--- src/rtl/data_memory_arbiter_pkg.sv ---
// Shared definitions for the data memory arbiter: FSM state encoding and
// the port indices used by the round-robin logic and the `last` register.
package data_memory_arbiter_pkg;

   typedef enum logic {
      IDLE    = 1'b0,
      LOCKED1 = 1'b1
   } arb_state_e;

   localparam logic CPU_PORT    = 1'b0;
   localparam logic LOADER_PORT = 1'b1;

endpackage

--- src/rtl/data_memory_arbiter.sv ---
// Round-robin arbiter sharing the single-port data memory between the CPU
// (port 0) and the program/debug loader (port 1), with a loader lock.
module data_memory_arbiter
   import data_memory_arbiter_pkg::*;
#(
   parameter int ADDR_WIDTH = 32,
   parameter int DATA_WIDTH = 32
) (
   input  logic                  clk,
   input  logic                  rst,
   input  logic                  req0,
   input  logic                  we0,
   input  logic [ADDR_WIDTH-1:0] addr0,
   input  logic [DATA_WIDTH-1:0] wdata0,
   input  logic                  req1,
   input  logic                  we1,
   input  logic [ADDR_WIDTH-1:0] addr1,
   input  logic [DATA_WIDTH-1:0] wdata1,
   input  logic                  lock1,
   output logic                  gnt0,
   output logic                  gnt1,
   output logic                  rvalid0,
   output logic                  rvalid1,
   output logic [DATA_WIDTH-1:0] rdata0,
   output logic [DATA_WIDTH-1:0] rdata1,
   output logic [ADDR_WIDTH-1:0] mem_address,
   output logic                  mem_write_enable,
   output logic [DATA_WIDTH-1:0] mem_data_in,
   input  logic [DATA_WIDTH-1:0] mem_data_out
);

   arb_state_e state;
   logic       last;
   logic [1:0] rd_owner;

   // On a tie the port that was not granted most recently wins.
   function automatic logic rr_pick(input logic r0, input logic r1, input logic prev);
      if (r0 && r1) begin
         return ~prev;
      end else if (r1) begin
         return LOADER_PORT;
      end else begin
         return CPU_PORT;
      end
   endfunction

   // Grants are combinational so a request is accepted in its own cycle;
   // reset suppresses them so the memory is never touched while resetting.
   always_comb begin
      gnt0 = 1'b0;
      gnt1 = 1'b0;
      if (!rst) begin
         if (state == LOCKED1) begin
            gnt1 = req1;
         end else if (req0 || req1) begin
            if (rr_pick(req0, req1, last) == LOADER_PORT) begin
               gnt1 = 1'b1;
            end else begin
               gnt0 = 1'b1;
            end
         end
      end
   end

   always_comb begin
      mem_address      = gnt1 ? addr1  : addr0;
      mem_data_in      = gnt1 ? wdata1 : wdata0;
      mem_write_enable = (gnt1 & we1) | (gnt0 & we0);
   end

   always_ff @(posedge clk) begin
      if (rst) begin
         state    <= IDLE;
         last     <= LOADER_PORT;
         rd_owner <= 2'b00;
      end else begin
         rd_owner <= {gnt1 & ~we1, gnt0 & ~we0};
         if (gnt0) begin
            last <= CPU_PORT;
         end else if (gnt1) begin
            last <= LOADER_PORT;
         end
         if (state == IDLE) begin
            if (gnt1 && lock1) begin
               state <= LOCKED1;
            end
         end else if (!lock1) begin
            state <= IDLE;
         end
      end
   end

   // A read granted just before reset must not report data during reset.
   assign rvalid0 = rd_owner[0] & ~rst;
   assign rvalid1 = rd_owner[1] & ~rst;
   assign rdata0  = mem_data_out;
   assign rdata1  = mem_data_out;

endmodule

--- config.mk ---
export PLATFORM = asap7
export DESIGN_NAME = data_memory_arbiter
export DESIGN_NICKNAME = d
export VERILOG_FILES = /design/src/rtl/data_memory_arbiter_pkg.sv /design/src/rtl/data_memory_arbiter.sv
export SDC_FILE = /design/constraint.sdc
export NUM_CORES = 1
export LEC_CHECK = 0
export ABC_AREA = 1
export BUFFER_PORTS_ARGS = -buffer_cell BUFx2_ASAP7_75t_R
export CAP_MARGIN = 20
export CORE_MARGIN = 1
export CORE_UTILIZATION = 33
export CORNER = TC
export CTS_BUF_LIST = BUFx4_ASAP7_75t_R BUFx8_ASAP7_75t_R
export CTS_CLUSTER_DIAMETER = 25
export DETAILED_ROUTE_END_ITERATION = 12
export GPL_TIMING_DRIVEN = 1
export HOLD_SLACK_MARGIN = 8.0
export PLACE_DENSITY = 0.81
export RECOVER_POWER = 25
export SLEW_MARGIN = 10
export SYNTH_ARGS = -nofsm -noshare
export SYNTH_HDL_FRONTEND = slang
export SYNTH_SLANG_ARGS = --single-unit
--- constraint.sdc ---
# times in ps, capacitances in fF
create_clock -name clk -period 270 [get_ports clk]
set_clock_uncertainty 5 [all_clocks]
set_input_delay 0 -clock clk [delete_from_list [all_inputs] [get_ports clk]]
set_output_delay 0 -clock clk [all_outputs]
set_load 2 [all_outputs]
Word-level counts from Yosys, hierarchy flattened. Cells that the tools add are included.

Register bits: 4. Bits in latches: 0. RAM bits: 0. Memory bits (read-only): 0. Input port bits: 167. Output and inout bits: 133. Word-level logic and storage cells: 38. Memories kept: 0.

$add $sub $neg: 0. Multipliers: 0. Divide/modulo/power cells: 0. Magnitude comparators: 0. Equality and inequality tests: 0. Shifts and indexed selects: 0. Multiplexer cells: 20. Bitwise operators: 11. Reductions and logical operators: 4.

Operators by type and width (count): two-way mux 32 bit (2); two-way mux 1 bit (18); AND 1 bit (6); NOT 1 bit (4); logical AND 1 bit (2); nonzero test 2 bit (1); logical OR 1 bit (1); bitwise OR 1 bit (1).

Longest topological paths before layout. Gate-level depths: netlist of the first run.

Depth after elaboration: 12. Mapped depth: 7. Gate-level depth less buffers: 5.

Least setup slack after synthesis of the first run. Ideal clock, no wire load.

Path type: register to register. Start point: register state. End point: register state. Library setup time: 21.2 ps. Data arrival time: 179.6 ps. Data required time: 243.8 ps. Slack: 64.2 ps. Cell stages (with the launch flop): 6. Buffers on the path: 2. Clock period less this slack: 205.8 ps. Path through: DFFHQNx1 > NAND2x1 > OAI21x1 > BUFx6f > BUFx6f > AOI21x1.

Cells in the longest elaborated chain, start to end: 5.

Ends and longest elaborated chain: from (decl) (RTL line data_memory_arbiter.sv:32) `arb_state_e state;`; from (signal assigned) (RTL line data_memory_arbiter.sv:73) `state <= IDLE;`; from (signal assigned) (RTL line data_memory_arbiter.sv:85) `state <= LOCKED1;`; from (signal assigned) (RTL line data_memory_arbiter.sv:88) `state <= IDLE;`; two-way mux 1 bit (RTL line data_memory_arbiter.sv:53) `if (state == LOCKED1) begin`; two-way mux 1 bit (RTL line data_memory_arbiter.sv:52) `if (!rst) begin`; logical AND 1 bit (RTL line data_memory_arbiter.sv:84) `if (gnt1 && lock1) begin`; two-way mux 1 bit (RTL line data_memory_arbiter.sv:84); two-way mux 1 bit * (RTL line data_memory_arbiter.sv:83) `if (state == IDLE) begin`.

Every way passes the cells marked *; elsewhere a longest branch is shown, timed or not. A chain may end at the register's enable or synchronous reset.

Final worst setup path of the first run.
Start point: register state. End point: output port mem_data_in[3].

Cells in the longest elaborated chain, start to end: 3.

Ends and longest elaborated chain: two-way mux 1 bit (RTL line data_memory_arbiter.sv:53); two-way mux 1 bit (RTL line data_memory_arbiter.sv:52); two-way mux 32 bit (RTL line data_memory_arbiter.sv:67) `mem_data_in = gnt1 ? wdata1 : wdata0;`; to (decl) (RTL line data_memory_arbiter.sv:28) `output logic [DATA_WIDTH-1:0] mem_data_in,`.

No other way between the ends.

==> results of run 1 <==
## logic make-up (layout without fill, tap and decap cells)
group / Yosys count / after routing
simple gates: 138 / 138
compound gates: 69 / 69
buf+inv: 91 / 268
flops: 4 / 4
## layer usage
metal	up-vias	track usage, %
M1	1239	-
M2	1439	16.0
M3	349	14.9
M4	180	5.17
M5	0	5.46
M6	0	0
M7	-	0
## Yosys cell counts
library cell and instances:
AOI21x1 66, BUFx2 74, BUFx6f 3, BUFx3 7
NAND3x2 1, INVx1 7, OAI21x1 3, NAND3x1 1
NAND2x1 3, NOR2x1 133, DFFHQNx1 4
## tightest hold or removal path: cells and delay by family
kind | cells | cell delay [ps]
buffers and inverters | 4 | 65
and+or+nand+nor | 1 | 9
## worst paths after layout
kind | endpoint
setup / recovery | mem_data_in[3]
hold / removal | rd_owner[1]
setup reg to reg | rd_owner[1]
hold reg to reg | state
## state kept, by name, summed over array words and instances (netlist names)
| register | flops |
|---|---|
| state | 1 |
| last | 1 |
| rd_owner | 2 |
## where the power goes
group          internal, mW  switching (mW)
logic                0.0839           0.101
clock network        0.0197         0.00703
registers            0.0188        0.000777
total                 0.122           0.108
## what timing repair did
| action | CTS | global route |
|---|---|---|
| hold endpoints to repair | 68 | 0 |
| hold buffers | 46 | 0 |
| setup buffers | 2 | 2 |
| setup endpoints to repair | 28 | 64 |
| gates resized for setup | 0 | 7 |
## metrics by stage
stage / instances / setup WS [ps] / instance area [um2]
after detailed placement: 494 / 43.2 / 39.4
after floorplan: 302 / 64.2 / 28.3
after CTS: 545 / 2.27 / 43.3
after global routing: 547 / -0.788 / 43.7
final: 547 / 3.37 / 43.7
after global placement: 494 / 48.8 / 39.4
## area by class of cell
class / count / area, um2
fill: 429 / 41.0
multi-input combinational: 207 / 20.5
timing repair buffer: 258 / 19.5
tap: 68 / 1.98
sequential: 4 / 1.17
clock buffer: 3 / 0.306
inverter: 7 / 0.306
==> results.sh, run 1 <==
export IMPL_post_route_min_period_ps=267
export IMPL_gp_congestion=0.583
export IMPL_tightest_slew_ps=203
export IMPL_r2r_start="state"
export IMPL_synth_comb_area_leader="simple AND/OR/NAND/NOR gates"
export IMPL_synth_top_area_cell="NOR2x1"
export IMPL_grt_max_degree=65
export IMPL_criticalPathCategory="flip-flop to output port"
export IMPL_dr_pass1_iters=3
export IMPL_cp_depth=6
export IMPL_crit_path_cell_trace="NAND2x1 -> OAI21x1 -> BUFx10 -> NOR2x1 -> NOR2x1 -> BUFx2"
export IMPL_critPathRequiredTime_ps=265
export IMPL_end_kind="output port"
export IMPL_rsz0062_at_grt="yes"
export IMPL_wl_um=937
export IMPL_diodes=0
export IMPL_crit_slowest_cell="DFFHQNx1"
export IMPL_io_pins=300
export IMPL_wl_m3_um=377
export IMPL_r2r_slack_ps=77
export IMPL_rows=34
export IMPL_yosys_register_bits=4
export IMPL_finalPower_uw=231
export IMPL_cts_sinks=4
export IMPL_antenna_left=0
export IMPL_num_vias=3207
export IMPL_startpoint_type="flip-flop"
export IMPL_core_area_um2=84.8
export IMPL_grt_use_total_pct=8.35
export IMPL_fin_util_pct=51.6
export IMPL_layout_common_cells="249 x BUFx2, 132 x NOR2x1, 66 x AOI21x1"
export IMPL_hold_path_class="input port to flip-flop"
export IMPL_critPathMaxFanout=34
export IMPL_grt_pass1_vias=3348
export IMPL_synthCells=302
export IMPL_crit_top_cell="NOR2x1"
export IMPL_final_common_cell="BUFx2"
export IMPL_synth_fa_ha_area_share_pct=0
export IMPL_timing_hold_ws_ps=12.7
export IMPL_synth_compound_area_share_pct=28.4
export IMPL_netlist_area_um2=28.3
export IMPL_finalNetCount=648
export IMPL_die_width_um=11.3
export IMPL_drive_above_1_share_pct=54.9
export IMPL_htreeDepth=1
export IMPL_fmax_mhz=3750
export IMPL_hold_viol_final=0
export IMPL_avgSynthCellArea_um2=0.0938
export IMPL_leakage_nw=33.5
export IMPL_ir_drop_v=0.00150
export IMPL_drtIter0Drc=29
export IMPL_path_buf_inv=2
export IMPL_route_m4_wl_um=167
export IMPL_cts_buffers=3
export IMPL_yosys_warnings=1
export IMPL_synth_top_cells_by_area="NOR2x1 41%, AOI21x1 27%, BUFx2 19%, DFFHQNx1 4.1%, BUFx3 2.2%"
export IMPL_synth_seq_area_share_pct=4.12
export IMPL_area_growth_pct=54.5
export IMPL_drv_cap=0
export IMPL_synth_simple_area_share_pct=43.6
export IMPL_netlist_cell_type_count=11
export IMPL_grt_pass1_wl_um=1410
export IMPL_dieArea_um2=127
export IMPL_drc=0
export IMPL_die_height_um=11.3
export IMPL_synth_xor_area_share_pct=0
export IMPL_viasPerCell=5.86
export IMPL_wl_per_cell_um=1.71
export IMPL_startpoint="state"
export IMPL_wl_m2_um=271
export IMPL_fin_crit_sh_pct=98.8
export IMPL_clock_latency_ps=44
export IMPL_worstHoldStart="we1"
export IMPL_status="finished, final reports clean"
export IMPL_start_util_pct=33.4
export IMPL_synth_nets=469
export IMPL_fin_tns_setup_ps=0
export IMPL_whs_path_depth=5
export IMPL_port_buffers=203
export IMPL_synth_top_area_share_pct=41.1
export IMPL_cp_arrival_ps=262
export IMPL_r2r_cells=5
export IMPL_max_slew_margin_rel_pct=36.6
export IMPL_path_clk_slew_ps=10
export IMPL_top_layer="M5"
export IMPL_final_max_slew_viol_count=0
export IMPL_gr_total_overflow=0
export IMPL_critPathMaxStageDelay_ps=58
export IMPL_dp_hpwl_um=724
export IMPL_path_delay_family="simple AND/OR/NAND/NOR gates"
export IMPL_finalSetupViolations=0
export IMPL_cts_root_buf="BUFx4"
export IMPL_cts_tree="done"
export IMPL_cts_buffer_depth=2
export IMPL_power_per_cell_area_nw_per_um2=5280
(Power assumes the default switching activity.)
==> run 2, diff against run 1 <==
- ABC_AREA: 1 -> unset
- CORE_UTILIZATION: 33 -> 32
- PLACE_DENSITY: 0.81 -> 0.83
==> run 2 against run 1 <==
Compared with the run above:
- setup slack improved by 1.1 ps
- fmax rose by 0.40%
- critical path depth fell by 1
- die area fell by 7.5%
- global-route usage rose by 1.2 points
- worst hold slack improved by 0.49 ps
- synthesized cell count fell by 19%
- via count fell by 2.2%
- largest cell class is now buffers
==> results.sh, run 2 <==
export IMPL_criticalPathCategory="flip-flop to output port"
export IMPL_path_clk_slew_ps=10
export IMPL_core_area_um2=76.0
export IMPL_synth_flop_cell="DFFHQNx1"
export IMPL_dieArea_um2=117
export IMPL_grt_max_degree=67
export IMPL_htreeDepth=1
export IMPL_route_m4_wl_um=188
export IMPL_critPathMaxFanout=66
export IMPL_rsz0062_at_grt="no"
export IMPL_fmax_mhz=3770
export IMPL_drive_above_1_share_pct=78.3
export IMPL_cts_tree="done"
export IMPL_synth_cells_most_frequent="82 x BUFx2, 64 x AND3x1, 57 x AO22x2"
export IMPL_viasPerCell=6.67
export IMPL_critPathRequiredTime_ps=265
export IMPL_largest_reg_flops=2
export IMPL_drc=0
export IMPL_synth_seq_area_share_pct=4.68
export IMPL_drv_cap=0
export IMPL_yosys_warnings=1
export IMPL_gr_total_overflow=0
export IMPL_startpoint_type="flip-flop"
export IMPL_synth_top_area_share_pct=33.3
export IMPL_crit_slowest_cell="DFFHQNx1"
export IMPL_fin_tns_setup_ps=0
export IMPL_fin_ws_ps=4.42
export IMPL_port_buffers=203
export IMPL_netlist_cell_type_count=19
export IMPL_avgSynthCellArea_um2=0.102
export IMPL_wl_um=1030
export IMPL_synth_nets=411
export IMPL_cts_root_buf="BUFx4"
export IMPL_netlist_area_um2=24.9
export IMPL_layout_common_cells="247 x BUFx2, 64 x AND3x1, 57 x AO22x2"
export IMPL_hold_viol_final=0
export IMPL_status="finished, final reports clean"
export IMPL_final_max_slew_viol_count=0
export IMPL_synth_top_cells_by_area="AO22x2 33%, BUFx2 24%, AND3x1 22%, DFFHQNx1 4.7%, AO22x1 3.7%"
export IMPL_ir_drop_v=0.00126
export IMPL_grt_pass1_vias=3246
export IMPL_cts_setup_buffers=0
export IMPL_max_slew_margin_rel_pct=64.9
export IMPL_end_kind="output port"
export IMPL_rows=32
export IMPL_grt_pass1_wl_um=1420
export IMPL_hold_path_class="input port to flip-flop"
export IMPL_wl_m2_um=280
export IMPL_synthArstFlopShare_pct=0
export IMPL_num_vias=3137
export IMPL_antenna_left=0
export IMPL_yosys_register_bits=4
export IMPL_largest_registers="rd_owner x2, last x1, state x1"
export IMPL_final_common_cell="BUFx2"
export IMPL_dp_hpwl_um=714
export IMPL_area_sequential_um2=1.17
export IMPL_regMostFlops="rd_owner"
export IMPL_wl_per_cell_um=2.18
export IMPL_gp_congestion=0.574
export IMPL_power_per_cell_area_nw_per_um2=5480
export IMPL_fill_cells=375
export IMPL_finalSetupViolations=0
export IMPL_dr_pass1_iters=2
export IMPL_post_place_ws_ps=55.6
export IMPL_die_width_um=10.8
export IMPL_crit_path_cell_trace="AND2x4 -> NAND2x1 -> BUFx10 -> AO22x2 -> BUFx2"
export IMPL_drtIter0Drc=66
export IMPL_grt_use_total_pct=9.53
export IMPL_io_pins=300
export IMPL_wl_m3_um=425
export IMPL_start_util_pct=32.8
export IMPL_tightest_slew_ps=112
export IMPL_multi_input_area_um2=16.3
export IMPL_diodes=0
export IMPL_finalNetCount=575
export IMPL_post_route_min_period_ps=266
export IMPL_cts_sinks=4
export IMPL_die_height_um=10.8
export IMPL_cts_buffer_depth=2
export IMPL_clock_latency_ps=44
export IMPL_fin_crit_sh_pct=98.4
export IMPL_area_growth_pct=55.2
export IMPL_synth_top_area_cell="AO22x2"
export IMPL_leakage_nw=31.4
export IMPL_cp_arrival_ps=261
export IMPL_synthCells=244
export IMPL_cts_buffers=3
export IMPL_critPathMaxStageDelay_ps=57
export IMPL_synth_most_common_cell="BUFx2"
[run 2: changes by cell type in the layout (fill, tap and decap cells not counted), sizes merged, moves of 2 or more]
| cell | change |
|---|---|
| AND3 | +64 |
| NAND3 | -2 |
| NOR2 | -130 |
| INV | -2 |
| AND2 | +3 |
| AO22 | +64 |
| OAI21 | -3 |
| AOI21 | -65 |
| BUF | -6 |
[run 2: cell type report]
type                       instances  share of cell area (%)
clock buffer                       3                   0.791
inverter                           5                   0.603
multi-input combinational        142                    42.2
sequential                         4                    3.01
tap                               64                    4.82
timing repair buffer             252                    48.5
[run 2: timing repair]
action                                  CTS  global route
gates resized for setup                   0             3
endpoints found under the setup margin    0            57
hold buffers                             44             0
endpoints found under the hold margin    68             0
[run 2: final timing paths]
check,start,end,slack [ps],depth (start not counted)
worst max-delay path,state,mem_data_in[2],4,5
worst min-delay path,we1,rd_owner[1],13,5
worst max register to register,state,rd_owner[1],72,5
worst min register to register,state,state,51,1
[run 2: critical path, delay by kind of cell (launching register included)]
kind,cells,cell delay [ps]
buffers and inverters,2,56
DFF,1,57
and+or+nand+nor,2,40
AOI/OAI and AO/OA,1,39
[run 2: report_power, final]
part	total (mW)	internal [mW]	leakage, nW	switching (mW)
registers	0.0192	0.0187	0.890	0.000507
logic	0.166	0.0896	30.2	0.0767
clock network	0.0267	0.0197	0.358	0.00701
[run 2: metrics by stage]
stage	hold slack (ps)	power (mW)	std cells	area [um2]	utilization, %
3_5_place_dp	-4.94	0.163	423	35.1	46.1
2_1_floorplan	-7.59	0.126	244	24.9	-
6_report	13.2	0.212	470	38.7	50.9
3_3_place_gp	-4.94	0.162	423	35.1	46.1
4_1_cts	11.7	0.211	470	38.6	50.7
5_1_grt	12.8	0.220	470	38.7	50.9
[run 2: logic make-up (layout without fill, tap and decap cells)]
family                 count (synthesis)  count (layout)  share of synthesized area (%)
AOI/OAI and AO/OA                     69              69                           39.7
buffers and inverters                 98             260                           29.8
DFF                                    4               4                           4.68
and+or+nand+nor                       73              73                           25.8
[run 2: metal layers]
| metal | share of wire [%] | track usage [%] | vias to the layer above |
|---|---|---|---|
| M3 | 41 | 18.0 | 375 |
| M4 | 18 | 6.31 | 186 |
| M7 | 0 | 0 | - |
| M1 | - | - | 1159 |
| M6 | 0 | 0 | 0 |
| M5 | 13 | 6.37 | 0 |
| M2 | 27 | 16.4 | 1417 |
==> run 3, diff against run 2 <==
- CORE_ASPECT_RATIO: unset -> 0.5
- CORE_MARGIN: 1 -> 2
==> run 3 against run 2 <==
Compared with the run above:
- fmax is 0.15% lower
- total power is 0.80% higher
- via count is 3.8% higher
- register-to-register slack worse by 9 ps
- clock-buffer cell count stayed put
- worst hold slack worse by 2.1 ps
- sequential share of layout area is 0.053 points higher
- first-iteration DRC count is 79% higher
- clock power hardly changed
- sequential cell count stayed put
- final area is 1.7% lower
- die area is 44% higher
- critical path type unchanged
==> results.sh, run 3 (synthesized netlist as in run 2, its figures left out) <==
export IMPL_status="finished, final reports clean"
export IMPL_final_max_slew_viol_count=0
export IMPL_drv_cap=0
export IMPL_switching_share_pct=40.4
export IMPL_grt_max_degree=68
export IMPL_rsz0062_at_grt="no"
export IMPL_largest_reg_flops=2
export IMPL_ir_drop_v=0.00182
export IMPL_leakage_nw=31.3
export IMPL_drc=0
export IMPL_post_place_ws_ps=44.5
export IMPL_grt_pass1_vias=3160
export IMPL_dr_pass1_iters=5
export IMPL_cp_endpoint="mem_address[14]"
export IMPL_cts_root_buf="BUFx4"
export IMPL_core_area_um2=73.8
export IMPL_grt_use_total_pct=8.79
export IMPL_cts_buffer_depth=2
export IMPL_fmax_mhz=3760
export IMPL_drive_above_1_share_pct=78.3
export IMPL_r2r_end="last"
export IMPL_switching_power_uw=86.3
export IMPL_start_util_pct=33.8
export IMPL_timing_hold_ws_ps=11.0
export IMPL_die_height_um=10.2
export IMPL_end_kind="output port"
export IMPL_clockPowerShare_pct=12.5
export IMPL_clock_latency_ps=44
export IMPL_final_common_cell="BUFx2"
export IMPL_finalSetupViolations=0
export IMPL_diodes=0
export IMPL_post_route_min_period_ps=266
export IMPL_layout_common_cells="246 x BUFx2, 64 x AND3x1, 57 x AO22x2"
export IMPL_power_per_cell_area_nw_per_um2=5620
export IMPL_fin_crit_sh_pct=98.5
export IMPL_dieArea_um2=169
export IMPL_gr_total_overflow=0
export IMPL_route_m4_wl_um=176
export IMPL_largest_registers="rd_owner x2, last x1, state x1"
export IMPL_die_width_um=16.5
export IMPL_r2r_cells=5
export IMPL_viasPerCell=7.23
export IMPL_wl_m2_um=317
export IMPL_power_frac_comb_pct=78.6
export IMPL_internal_power_uw=128
export IMPL_tightest_slew_ps=121
export IMPL_io_pins=300
export IMPL_wl_um=1340
export IMPL_r2r_slack_ps=62
export IMPL_cts_buffers=3
export IMPL_startpoint_type="flip-flop"
export IMPL_antenna_left=0
export IMPL_num_vias=3255
export IMPL_htreeDepth=1
export IMPL_cp_arrival_ps=261
export IMPL_max_slew_margin_rel_pct=62.1
export IMPL_dp_hpwl_um=984
export IMPL_path_clk_slew_ps=10
export IMPL_critPathRequiredTime_ps=265
export IMPL_regMostFlops="rd_owner"
export IMPL_hold_viol_final=0
export IMPL_r2r_start="state"
export IMPL_port_buffers=203
export IMPL_hold_path_class="input port to flip-flop"
export IMPL_area_growth_pct=52.5
export IMPL_fin_tns_setup_ps=0
export IMPL_gp_congestion=0.572
export IMPL_worstHoldStart="we0"
export IMPL_pwr_share_seq_pct=9.0
export IMPL_finalNetCount=575
export IMPL_startpoint="state"
export IMPL_wl_m3_um=524
export IMPL_cts_sinks=4
export IMPL_fin_ws_ps=4.02
export IMPL_rows=22
export IMPL_drtIter0Drc=118
export IMPL_cts_tree="done"
export IMPL_cts_setup_buffers=0
export IMPL_wl_per_cell_um=2.98
export IMPL_critPathMaxFanout=35
export IMPL_criticalPathCategory="flip-flop to output port"
export IMPL_finalPower_uw=214
export IMPL_grt_pass1_wl_um=1820
[run 3: changes by cell type in the layout (fill, tap and decap cells not counted)]
cell and change:
BUFx2 -1, BUFx10 -2, BUFx12f +1, BUFx4 +1, BUFx6f -1, BUFx3 +2
[run 3: power by group through the flow]
stage / logic, mW / registers [mW] / clock network, mW
2_1_floorplan: 0.106 / 0.0196 / 0
3_3_place_gp: 0.145 / 0.0196 / 0
3_5_place_dp: 0.145 / 0.0196 / 0
4_1_cts: 0.168 / 0.0192 / 0.0269
5_1_grt: 0.175 / 0.0192 / 0.0279
6_report: 0.168 / 0.0192 / 0.0267
[run 3: layout make-up]
cell class / instances / area, um2
clock buffers: 3 / 0.306
multi-input cells: 142 / 16.3
inverters: 5 / 0.233
fillers: 422 / 35.7
repair buffers: 252 / 18.7
flip-flops and latches: 4 / 1.17
well taps: 44 / 1.28
[run 3: per-layer routing]
layer | vias up | global-route usage, % | part of all wire [%]
M1 | 1159 | - | -
M2 | 1400 | 13.5 | 24
M3 | 404 | 16.3 | 39
M4 | 292 | 4.27 | 13
M5 | 0 | 9.93 | 24
M6 | 0 | 0 | 0
M7 | - | 0 | 0
[run 3: worst min-delay path by stage]
| stage | slack (ps) | cells past startpoint | to |
|---|---|---|---|
| after floorplan | -8 | 1 | rd_owner[1] |
| after global placement | -5 | 0 | rdata0[11] |
| after detailed placement | -5 | 0 | rdata0[11] |
| after CTS | 10 | 5 | rd_owner[0] |
| after global routing | 13 | 5 | rd_owner[0] |
| final | 11 | 5 | rd_owner[0] |
[run 3: what timing repair did]
action	in CTS	in global routing
hold endpoints to repair	68	0
endpoints found under the setup margin	31	63
pin swaps	0	0
gates resized for setup	1	3
hold buffers	43	0
[run 3: per-stage QoR]
| step | util (%) | std cells | instance area (um2) |
|---|---|---|---|
| after floorplan | - | 244 | 24.9 |
| after CTS | 51.4 | 450 | 37.9 |
| after global routing | 51.6 | 450 | 38.0 |
| final | 51.6 | 450 | 38.0 |
| after global placement | 46.7 | 404 | 34.5 |
| after detailed placement | 46.7 | 404 | 34.5 |
[run 3: critical path, stage by stage, from the launching register on]
cell,delay [ps]
DFFHQNx1,57
AND2x4,28
NAND2x1,12
BUFx4,48
AO22x2,36
BUFx2,22
